$ cat src/rtl/mac_seq_pkg.sv
// -----------------------------------------------------------------------------
// mac_seq_pkg
// Shared definitions for the MAC sequencing controller:
//   - state_t        : controller FSM state encoding
//   - DRAIN_DEPTH    : cycles between the last read enable and a valid result
//   - DRAIN_CNT_W    : width of the drain cycle counter
//   - addr_width()   : address width for a dimension (never less than 1 bit)
//   - result_width() : accumulator width that cannot overflow for K products
// No ports (package only).
// -----------------------------------------------------------------------------
package mac_seq_pkg;

  typedef enum logic [2:0] {
    ST_IDLE  = 3'd0,
    ST_READ  = 3'd1,
    ST_DRAIN = 3'd2,
    ST_WRITE = 3'd3,
    ST_DONE  = 3'd4
  } state_t;

  // Memory read latency (1) plus the product register stage (1).
  localparam int DRAIN_DEPTH = 2;
  localparam int DRAIN_CNT_W = 2;

  // A dimension of 1 still needs a 1-bit address port.
  function automatic int addr_width(input int n);
    return (n > 1) ? $clog2(n) : 1;
  endfunction

  // Each product is 2*dw bits; summing k of them adds clog2(k) carry bits.
  function automatic int result_width(input int dw, input int k);
    return 2 * dw + $clog2(k);
  endfunction

endpackage

$ cat src/rtl/mac_seq_datapath.sv
// -----------------------------------------------------------------------------
// mac_seq_datapath
// Two-stage unsigned multiply/accumulate pipeline fed by the matrix memories.
//   Stage 1: registers i_a*i_b in the cycle the memory data is valid
//            (one cycle after the read enable).
//   Stage 2: loads (first product of a dot product) or adds the zero-extended
//            product into the accumulator.
// Ports:
//   clk, resetn      clock, synchronous active-low reset
//   i_clear          drop all in-flight pipeline valids (abort)
//   i_rd_en          read enable issued to the A/B memories this cycle
//   i_rd_first       the read issued this cycle is element k=0
//   i_a, i_b         memory read data (valid the cycle after i_rd_en)
//   o_acc            accumulator value
// -----------------------------------------------------------------------------
module mac_seq_datapath
  import mac_seq_pkg::*;
#(
  parameter int DW = 32,
  parameter int RW = 66
) (
  input  logic          clk,
  input  logic          resetn,
  input  logic          i_clear,
  input  logic          i_rd_en,
  input  logic          i_rd_first,
  input  logic [DW-1:0] i_a,
  input  logic [DW-1:0] i_b,
  output logic [RW-1:0] o_acc
);

  // r_v0/r_f0: memory data valid this cycle; r_v1/r_f1: product valid.
  logic            r_v0;
  logic            r_f0;
  logic            r_v1;
  logic            r_f1;
  logic [2*DW-1:0] r_prod;
  logic [RW-1:0]   r_acc;
  logic [2*DW-1:0] w_prod;

  assign w_prod = {{DW{1'b0}}, i_a} * {{DW{1'b0}}, i_b};

  always_ff @(posedge clk) begin
    if (!resetn) begin
      r_v0   <= 1'b0;
      r_f0   <= 1'b0;
      r_v1   <= 1'b0;
      r_f1   <= 1'b0;
      r_prod <= '0;
      r_acc  <= '0;
    end else if (i_clear) begin
      // Accumulator contents are left as-is; the next k=0 product reloads it.
      r_v0 <= 1'b0;
      r_f0 <= 1'b0;
      r_v1 <= 1'b0;
      r_f1 <= 1'b0;
    end else begin
      r_v0 <= i_rd_en;
      r_f0 <= i_rd_first;
      r_v1 <= r_v0;
      r_f1 <= r_f0;
      if (r_v0) begin
        r_prod <= w_prod;
      end
      if (r_v1) begin
        r_acc <= r_f1 ? RW'(r_prod) : (r_acc + RW'(r_prod));
      end
    end
  end

  assign o_acc = r_acc;

endmodule

$ cat src/rtl/mac_seq_ctrl.sv
// -----------------------------------------------------------------------------
// mac_seq_ctrl
// Sequencer for C = A x B (A is MxK, B is KxN). On start it walks every C[i][j]
// in row-major order: K read cycles, DRAIN_DEPTH drain cycles, then one write
// to the C memory held until accepted. Element cost is K+3 cycles without
// back-pressure.
//
// Optional feature macro: MAC_SEQ_STALL_CNT_EN
//   When defined, adds output stall_cycles[31:0], counting cycles with
//   c_we && !c_ready; cleared on reset and on an accepted start; saturating.
//
// Ports:
//   clk, resetn                      clock, synchronous active-low reset
//   start, stop                      begin a product (IDLE only) / abort
//   busy, done                       not-IDLE flag / one-cycle completion pulse
//   row_addr_a, col_addr_a, matrix_a_re   A memory read port
//   row_addr_b, col_addr_b, matrix_b_re   B memory read port
//   data_in_a, data_in_b             read data, valid the cycle after enable
//   c_row_addr, c_col_addr, c_data, c_we  C memory write port
//   c_ready                          C memory write acceptance
//
// C write handshake: c_we is the valid. While c_we=1 and c_ready=0 the
// controller holds c_we, c_row_addr, c_col_addr and c_data stable; the write
// transfers on a rising edge where c_we && c_ready, and c_we drops (or moves
// to the next element) only after that edge.
// -----------------------------------------------------------------------------
module mac_seq_ctrl
  import mac_seq_pkg::*;
#(
  parameter int M                        = 4,
  parameter int N                        = 4,
  parameter int K                        = 4,
  parameter int DATA_WIDTH_INIT_MATRIX   = 32,
  parameter int DATA_WIDTH_RESULT_MATRIX = result_width(DATA_WIDTH_INIT_MATRIX, K)
) (
  input  logic                                clk,
  input  logic                                resetn,
  input  logic                                start,
  input  logic                                stop,
  output logic                                busy,
  output logic                                done,
  output logic [addr_width(M)-1:0]            row_addr_a,
  output logic [addr_width(K)-1:0]            col_addr_a,
  output logic                                matrix_a_re,
  output logic [addr_width(K)-1:0]            row_addr_b,
  output logic [addr_width(N)-1:0]            col_addr_b,
  output logic                                matrix_b_re,
  input  logic [DATA_WIDTH_INIT_MATRIX-1:0]   data_in_a,
  input  logic [DATA_WIDTH_INIT_MATRIX-1:0]   data_in_b,
  output logic [addr_width(M)-1:0]            c_row_addr,
  output logic [addr_width(N)-1:0]            c_col_addr,
  output logic [DATA_WIDTH_RESULT_MATRIX-1:0] c_data,
  output logic                                c_we,
  input  logic                                c_ready
`ifdef MAC_SEQ_STALL_CNT_EN
  ,
  output logic [31:0]                         stall_cycles
`endif
);

  localparam int MW = addr_width(M);
  localparam int NW = addr_width(N);
  localparam int KW = addr_width(K);

  state_t                 r_state;
  logic                   r_busy;
  logic                   r_done;
  logic                   r_re;
  logic                   r_c_we;
  logic [MW-1:0]          r_i;
  logic [NW-1:0]          r_j;
  logic [KW-1:0]          r_k;
  logic [DRAIN_CNT_W-1:0] r_drain;
  logic [MW-1:0]          r_row_a;
  logic [KW-1:0]          r_col_a;
  logic [KW-1:0]          r_row_b;
  logic [NW-1:0]          r_col_b;
  logic [MW-1:0]          r_c_row;
  logic [NW-1:0]          r_c_col;

  logic w_abort;
  logic w_last_i;
  logic w_last_j;
  logic w_last_k;
  logic w_rd_first;

  assign w_abort    = stop && (r_state != ST_IDLE);
  assign w_last_i   = (r_i == MW'(M - 1));
  assign w_last_j   = (r_j == NW'(N - 1));
  assign w_last_k   = (r_k == KW'(K - 1));
  // r_k tracks the k of the read enable currently on the bus.
  assign w_rd_first = (r_k == '0);

  always_ff @(posedge clk) begin
    if (!resetn) begin
      r_state <= ST_IDLE;
      r_busy  <= 1'b0;
      r_done  <= 1'b0;
      r_re    <= 1'b0;
      r_c_we  <= 1'b0;
      r_i     <= '0;
      r_j     <= '0;
      r_k     <= '0;
      r_drain <= '0;
      r_row_a <= '0;
      r_col_a <= '0;
      r_row_b <= '0;
      r_col_b <= '0;
      r_c_row <= '0;
      r_c_col <= '0;
    end else if (w_abort) begin
      r_state <= ST_IDLE;
      r_busy  <= 1'b0;
      r_done  <= 1'b0;
      r_re    <= 1'b0;
      r_c_we  <= 1'b0;
      r_i     <= '0;
      r_j     <= '0;
      r_k     <= '0;
      r_drain <= '0;
    end else begin
      r_done <= 1'b0;
      case (r_state)
        ST_IDLE: begin
          if (start && !stop) begin
            r_state <= ST_READ;
            r_busy  <= 1'b1;
            r_i     <= '0;
            r_j     <= '0;
            r_k     <= '0;
            r_re    <= 1'b1;
            r_row_a <= '0;
            r_col_a <= '0;
            r_row_b <= '0;
            r_col_b <= '0;
          end
        end

        ST_READ: begin
          if (w_last_k) begin
            r_state <= ST_DRAIN;
            r_re    <= 1'b0;
            r_drain <= '0;
          end else begin
            r_k     <= r_k + KW'(1);
            r_col_a <= r_k + KW'(1);
            r_row_b <= r_k + KW'(1);
          end
        end

        ST_DRAIN: begin
          if (r_drain == DRAIN_CNT_W'(DRAIN_DEPTH - 1)) begin
            r_state <= ST_WRITE;
            r_c_we  <= 1'b1;
            r_c_row <= r_i;
            r_c_col <= r_j;
          end else begin
            r_drain <= r_drain + DRAIN_CNT_W'(1);
          end
        end

        ST_WRITE: begin
          if (c_ready) begin
            r_c_we <= 1'b0;
            if (w_last_i && w_last_j) begin
              r_state <= ST_DONE;
              r_done  <= 1'b1;
            end else begin
              r_state <= ST_READ;
              r_re    <= 1'b1;
              r_k     <= '0;
              r_col_a <= '0;
              r_row_b <= '0;
              if (w_last_j) begin
                r_j     <= '0;
                r_i     <= r_i + MW'(1);
                r_row_a <= r_i + MW'(1);
                r_col_b <= '0;
              end else begin
                r_j     <= r_j + NW'(1);
                r_col_b <= r_j + NW'(1);
              end
            end
          end
        end

        ST_DONE: begin
          r_state <= ST_IDLE;
          r_busy  <= 1'b0;
          r_i     <= '0;
          r_j     <= '0;
          r_k     <= '0;
        end

        default: begin
          r_state <= ST_IDLE;
          r_busy  <= 1'b0;
          r_re    <= 1'b0;
          r_c_we  <= 1'b0;
        end
      endcase
    end
  end

  mac_seq_datapath #(
    .DW (DATA_WIDTH_INIT_MATRIX),
    .RW (DATA_WIDTH_RESULT_MATRIX)
  ) u_datapath (
    .clk        (clk),
    .resetn     (resetn),
    .i_clear    (w_abort),
    .i_rd_en    (r_re),
    .i_rd_first (w_rd_first),
    .i_a        (data_in_a),
    .i_b        (data_in_b),
    .o_acc      (c_data)
  );

`ifdef MAC_SEQ_STALL_CNT_EN
  logic [31:0] r_stall_cnt;

  always_ff @(posedge clk) begin
    if (!resetn) begin
      r_stall_cnt <= '0;
    end else if ((r_state == ST_IDLE) && start && !stop) begin
      r_stall_cnt <= '0;
    end else if (r_c_we && !c_ready && (r_stall_cnt != '1)) begin
      r_stall_cnt <= r_stall_cnt + 32'd1;
    end
  end

  assign stall_cycles = r_stall_cnt;
`endif

  assign busy        = r_busy;
  assign done        = r_done;
  assign matrix_a_re = r_re;
  assign matrix_b_re = r_re;
  assign row_addr_a  = r_row_a;
  assign col_addr_a  = r_col_a;
  assign row_addr_b  = r_row_b;
  assign col_addr_b  = r_col_b;
  assign c_we        = r_c_we;
  assign c_row_addr  = r_c_row;
  assign c_col_addr  = r_c_col;

endmodule

$ cat config.mk
export PLATFORM = asap7
export DESIGN_NAME = mac_seq_ctrl
export DESIGN_NICKNAME = d
export VERILOG_FILES = /design/src/rtl/mac_seq_pkg.sv /design/src/rtl/mac_seq_datapath.sv /design/src/rtl/mac_seq_ctrl.sv
export SDC_FILE = /design/constraint.sdc
export NUM_CORES = 2
export LEC_CHECK = 0
export ABC_CLOCK_PERIOD_IN_PS = 2020
export BUFFER_PORTS_ARGS = -buffer_cell BUFx2_ASAP7_75t_R
export CAP_MARGIN = 25
export CORE_ASPECT_RATIO = 1.4
export CORE_MARGIN = 1.2
export CORE_UTILIZATION = 45
export CORNER = WC
export CTS_CLUSTER_SIZE = 24
export DETAILED_ROUTE_END_ITERATION = 10
export PLACE_DENSITY_LB_ADDON = 0.1
export SYNTH_ARGS = -nofsm -noshare
export SYNTH_HDL_FRONTEND = slang
export SYNTH_HIERARCHICAL = 1
export SYNTH_MINIMUM_KEEP_SIZE = 0
export SYNTH_SLANG_ARGS = --single-unit
$ cat constraint.sdc
# times in ps, capacitances in fF
create_clock -name clk -period 2020 [get_ports clk]
set_clock_uncertainty 5 [all_clocks]
set_input_delay 202 -clock clk [delete_from_list [all_inputs] [get_ports clk]]
set_output_delay 202 -clock clk [all_outputs]
set_load 5 [all_outputs]
==> impl_metrics.prom <==
# TYPE chip_impl_metric gauge
chip_impl_metric{name="grt_overflow_total",unit=""} 0
chip_impl_metric{name="min_period_over_period",unit=""} 0.8611
chip_impl_metric{name="critPathArrivalTime",unit="ps"} 1805
chip_impl_metric{name="grt_util_all_layers",unit=""} 0.1144
chip_impl_metric{name="yosysSeqAreaShare",unit=""} 0.06923
chip_impl_metric{name="initialDrtViolationCount",unit=""} 1008
chip_impl_info{name="tritoncts",value="done"} 1
chip_impl_metric{name="final-instance-count-excl-fill",unit=""} 6739
chip_impl_info{name="worst_setup_path_end_kind",value="flip-flop"} 1
chip_impl_metric{name="final-setup-viol-count",unit=""} 0
chip_impl_metric{name="setup_total_negative_slack",unit="ps"} 0
chip_impl_metric{name="timing.slew.headroom",unit=""} 0.09078
chip_impl_metric{name="chipHeight",unit="µm"} 48.05
chip_impl_metric{name="postSynthAreaPerCell",unit="µm²"} 0.1035
chip_impl_info{name="cts_root_buf",value="BUFx16f_ASAP7_75t_R"} 1
chip_impl_info{name="post_synth_top_flop",value="DFFHQNx1_ASAP7_75t_R"} 1
chip_impl_metric{name="core_area",unit="mm²"} 0.001477
chip_impl_info{name="worst_setup_path_start_kind",value="input port"} 1
chip_impl_metric{name="post-route-min-period",unit="ps"} 1739
chip_impl_metric{name="fmax",unit="MHz"} 574.9
chip_impl_metric{name="ys_ff_latch",unit=""} 159
chip_impl_metric{name="final.setup.worst_slack",unit="ps"} 280.6
chip_impl_metric{name="hold_viol_final",unit=""} 0
chip_impl_metric{name="yosys_warnings",unit=""} 33
chip_impl_metric{name="ant_nets",unit=""} 0
chip_impl_metric{name="cts_htree_levels",unit=""} 4
chip_impl_metric{name="timing.final.max_slew_violations",unit=""} 0
chip_impl_info{name="rsz0062_at_grt",value="no"} 1
chip_impl_metric{name="critPathRequiredTime",unit="ps"} 2086
chip_impl_metric{name="initial_core_util",unit=""} 0.4534
chip_impl_metric{name="synth.distinct_cells",unit=""} 47
chip_impl_metric{name="nets",unit=""} 7256
chip_impl_info{name="run_status",value="completed"} 1
chip_impl_metric{name="die_area",unit="mm²"} 0.001682
chip_impl_metric{name="cts_resized",unit=""} 0
chip_impl_metric{name="largest_net_degree_at_the_start_of_global_routing",unit=""} 97
chip_impl_metric{name="vias",unit=""} 46500
chip_impl_metric{name="drt-total-wl",unit="µm"} 15730
chip_impl_metric{name="tritoncts_num_sinks",unit=""} 159
chip_impl_metric{name="row_count",unit=""} 168
chip_impl_metric{name="yosys.area.top_type_share",unit=""} 0.2688
chip_impl_metric{name="synthCells",unit=""} 6472
chip_impl_metric{name="numCtsBuffers",unit=""} 17
chip_impl_metric{name="drive_gt1_frac",unit=""} 0.3669
chip_impl_metric{name="top_level_ports",unit=""} 152
chip_impl_info{name="worstHoldPathType",value="reg2reg"} 1
chip_impl_metric{name="drv.max_cap_violation_count",unit=""} 0
chip_impl_metric{name="dpl_worst_slack",unit="ps"} 187.3
chip_impl_metric{name="wire_per_inst",unit="µm"} 2.335
chip_impl_metric{name="worst_pin_slew",unit="ps"} 291.0
chip_impl_metric{name="route.detailed.drc",unit=""} 0
chip_impl_metric{name="dp.cells",unit=""} 6707
chip_impl_info{name="synth_area_leaders",value="FAx1_ASAP7_75t_R, AND2x2_ASAP7_75t_R, INVx1_ASAP7_75t_R, DFFHQNx1_ASAP7_75t_R, XOR2x2_ASAP7_75t_R"} 1
chip_impl_metric{name="postSynthNetCount",unit=""} 7423
chip_impl_metric{name="gpl.final_weighted_congestion",unit=""} 0.5952
chip_impl_info{name="yosys.area.top_type",value="FAx1_ASAP7_75t_R"} 1
chip_impl_metric{name="detail_route.vias_per_cell",unit=""} 6.900
chip_impl_metric{name="crit_path_max_fanout",unit=""} 16
chip_impl_metric{name="area_delta_synth_final",unit="%"} 1.371
chip_impl_metric{name="postSynth.asyncResetShare",unit=""} 0
chip_impl_metric{name="n_antenna_cell",unit=""} 0
chip_impl_metric{name="hpwlAfterDp",unit="µm"} 13000
chip_impl_metric{name="post_cts.repair.setup_buffers",unit=""} 0
chip_impl_metric{name="detailedRoute.firstPassIterationCount",unit=""} 4
chip_impl_metric{name="clk_latency",unit="ps"} 98
chip_impl_metric{name="port_buffers",unit=""} 151
chip_impl_metric{name="grt_pass1_wl",unit="µm"} 24880
chip_impl_metric{name="die_w",unit="µm"} 35.01
chip_impl_metric{name="via_count_of_the_first_global_routing_pass",unit=""} 45830
chip_impl_metric{name="post_cts_hold_buffer_count",unit=""} 0
chip_impl_metric{name="cts_max_path_buffers",unit=""} 2
chip_impl_info{name="setup.worst_path.class",value="in2reg"} 1
chip_impl_metric{name="clkSlewWorstSetupHoldPaths",unit="ps"} 18
chip_impl_metric{name="syn_area",unit="µm²"} 669.7
==> cell usage in the layout (no fill, tap or decap), types with 8 or more instances in the layout <==
master	count
INVx1_ASAP7_75t_R	1800
AND2x2_ASAP7_75t_R	1064
FAx1_ASAP7_75t_R	882
NAND2x1_ASAP7_75t_R	278
OA21x2_ASAP7_75t_R	205
BUFx2_ASAP7_75t_R	198
XOR2x2_ASAP7_75t_R	192
AO21x1_ASAP7_75t_R	191
XNOR2x2_ASAP7_75t_R	183
AND3x1_ASAP7_75t_R	160
DFFHQNx1_ASAP7_75t_R	158
NOR2x1_ASAP7_75t_R	142
MAJx2_ASAP7_75t_R	142
OR2x2_ASAP7_75t_R	140
OA211x2_ASAP7_75t_R	112
OR3x1_ASAP7_75t_R	90
OAI21x1_ASAP7_75t_R	77
AO32x1_ASAP7_75t_R	55
AOI21x1_ASAP7_75t_R	48
AND4x1_ASAP7_75t_R	29
OR4x1_ASAP7_75t_R	19
BUFx24_ASAP7_75t_R	17
AO221x1_ASAP7_75t_R	15
AOI211x1_ASAP7_75t_R	12
XNOR2x1_ASAP7_75t_R	12
AND5x1_ASAP7_75t_R	8
==> logic make-up (layout without fill, tap and decap cells) <==
family	Yosys count	in the layout	synth area share
adders and majority gates	1024	1024	0.2966
and+or+nand+nor	1948	1948	0.2571
buffers and inverters	2204	2050	0.1621
xor gates and xnor gates	387	387	0.09293
DFF	159	159	0.06923
AOI/OAI and AO/OA	750	750	0.1219
==> sequential cells by signal, summed over array words and instances (netlist names) <==
name,cells
c_we,1
u_datapath/r_v0,1
row_addr_a,2
u_datapath/r_f1,1
r_k,2
row_addr_b,2
u_datapath/o_acc,66
r_state,3
u_datapath/r_f0,1
busy,1
done,1
c_col_addr,2
u_datapath/r_prod,64
col_addr_b,2
r_j,2
c_row_addr,2
u_datapath/r_v1,1
r_i,2
r_drain,2
matrix_a_re,1
==> path summary, 6_finish.rpt <==
path                             from  slack [ps]                     to  cells after the start
setup / recovery        data_in_b[15]         281  u_datapath/r_prod[52]                     28
hold / removal        u_datapath/r_f0          80        u_datapath/r_f1                      2
setup reg to reg  u_datapath/o_acc[1]        1018   u_datapath/o_acc[65]                     16
hold reg to reg       u_datapath/r_f0          80        u_datapath/r_f1                      2
==> synth_stat cells (3+ instances only) <==
master / count
INVx1_ASAP7_75t_R: 1801
AND2x2_ASAP7_75t_R: 1064
FAx1_ASAP7_75t_R: 882
BUFx2_ASAP7_75t_R: 392
NAND2x1_ASAP7_75t_R: 278
OA21x2_ASAP7_75t_R: 205
XOR2x2_ASAP7_75t_R: 192
AO21x1_ASAP7_75t_R: 191
XNOR2x2_ASAP7_75t_R: 183
AND3x1_ASAP7_75t_R: 160
DFFHQNx1_ASAP7_75t_R: 159
MAJx2_ASAP7_75t_R: 142
NOR2x1_ASAP7_75t_R: 142
OR2x2_ASAP7_75t_R: 140
OA211x2_ASAP7_75t_R: 112
OR3x1_ASAP7_75t_R: 90
OAI21x1_ASAP7_75t_R: 77
AO32x1_ASAP7_75t_R: 55
AOI21x1_ASAP7_75t_R: 48
AND4x1_ASAP7_75t_R: 29
OR4x1_ASAP7_75t_R: 19
AO221x1_ASAP7_75t_R: 15
AOI211x1_ASAP7_75t_R: 12
XNOR2x1_ASAP7_75t_R: 12
AND5x1_ASAP7_75t_R: 8
AO22x1_ASAP7_75t_R: 7
OA22x2_ASAP7_75t_R: 6
NAND3x1_ASAP7_75t_R: 5
OA31x2_ASAP7_75t_R: 5
AO21x2_ASAP7_75t_R: 4
BUFx3_ASAP7_75t_R: 4
BUFx6f_ASAP7_75t_R: 4
AO211x2_ASAP7_75t_R: 3
AOI22x1_ASAP7_75t_R: 3
NOR3x1_ASAP7_75t_R: 3
OR4x2_ASAP7_75t_R: 3
OR5x1_ASAP7_75t_R: 3
==> routing by layer <==
layer | track usage | up-vias | wire, µm
M1 | - | 16710 | -
M2 | 0.2696 | 27648 | 6039
M3 | 0.2525 | 2018 | 8431
M4 | 0.01522 | 120 | 1047
M5 | 0.01361 | 2 | 211
M6 | 0 | 2 | 0
M7 | 0.0002286 | - | 3
==> per-stage QoR <==
step | cell area [µm²] | util | hold slack, ps
2_1_floorplan | 669.7 | - | 77.40
3_3_place_gp | 668.8 | 0.4528 | 81.92
3_5_place_dp | 668.8 | 0.4528 | 81.39
4_1_cts | 678.9 | 0.4597 | 80.35
5_1_grt | 678.9 | 0.4597 | 86.89
6_report | 678.9 | 0.4597 | 79.97
==> cell type report <==
type	count	area, µm²
Clock buffer	22	8.486
Clock inverter	10	1.677
Fill cell	8570	798.1
Inverter	1802	78.86
Multi-Input combinational cell	4109	514.8
Sequential cell	159	46.39
Tap cell	421	12.28
Timing Repair Buffer	216	16.45
==> critical path: stages <==
cell and delay, ps:
BUFx2_ASAP7_75t_R 62, BUFx2_ASAP7_75t_R 87, AND2x2_ASAP7_75t_R 51, FAx1_ASAP7_75t_R 65, INVx1_ASAP7_75t_R 30, FAx1_ASAP7_75t_R 65
INVx1_ASAP7_75t_R 30, FAx1_ASAP7_75t_R 64, INVx1_ASAP7_75t_R 29, FAx1_ASAP7_75t_R 111, XOR2x2_ASAP7_75t_R 75, FAx1_ASAP7_75t_R 59
INVx1_ASAP7_75t_R 32, FAx1_ASAP7_75t_R 111, INVx1_ASAP7_75t_R 43, FAx1_ASAP7_75t_R 135, XOR2x2_ASAP7_75t_R 88, NAND2x1_ASAP7_75t_R 28
OA21x2_ASAP7_75t_R 42, INVx1_ASAP7_75t_R 14, AND3x1_ASAP7_75t_R 41, AOI21x1_ASAP7_75t_R 21, OA211x2_ASAP7_75t_R 71, OA31x2_ASAP7_75t_R 44
OA211x2_ASAP7_75t_R 66, OA21x2_ASAP7_75t_R 44, XOR2x2_ASAP7_75t_R 48, OA21x2_ASAP7_75t_R 29
Power is left out: the tool's default activity adds up to more than one toggle a clock period on the data nets, which glitch-free logic cannot reach.
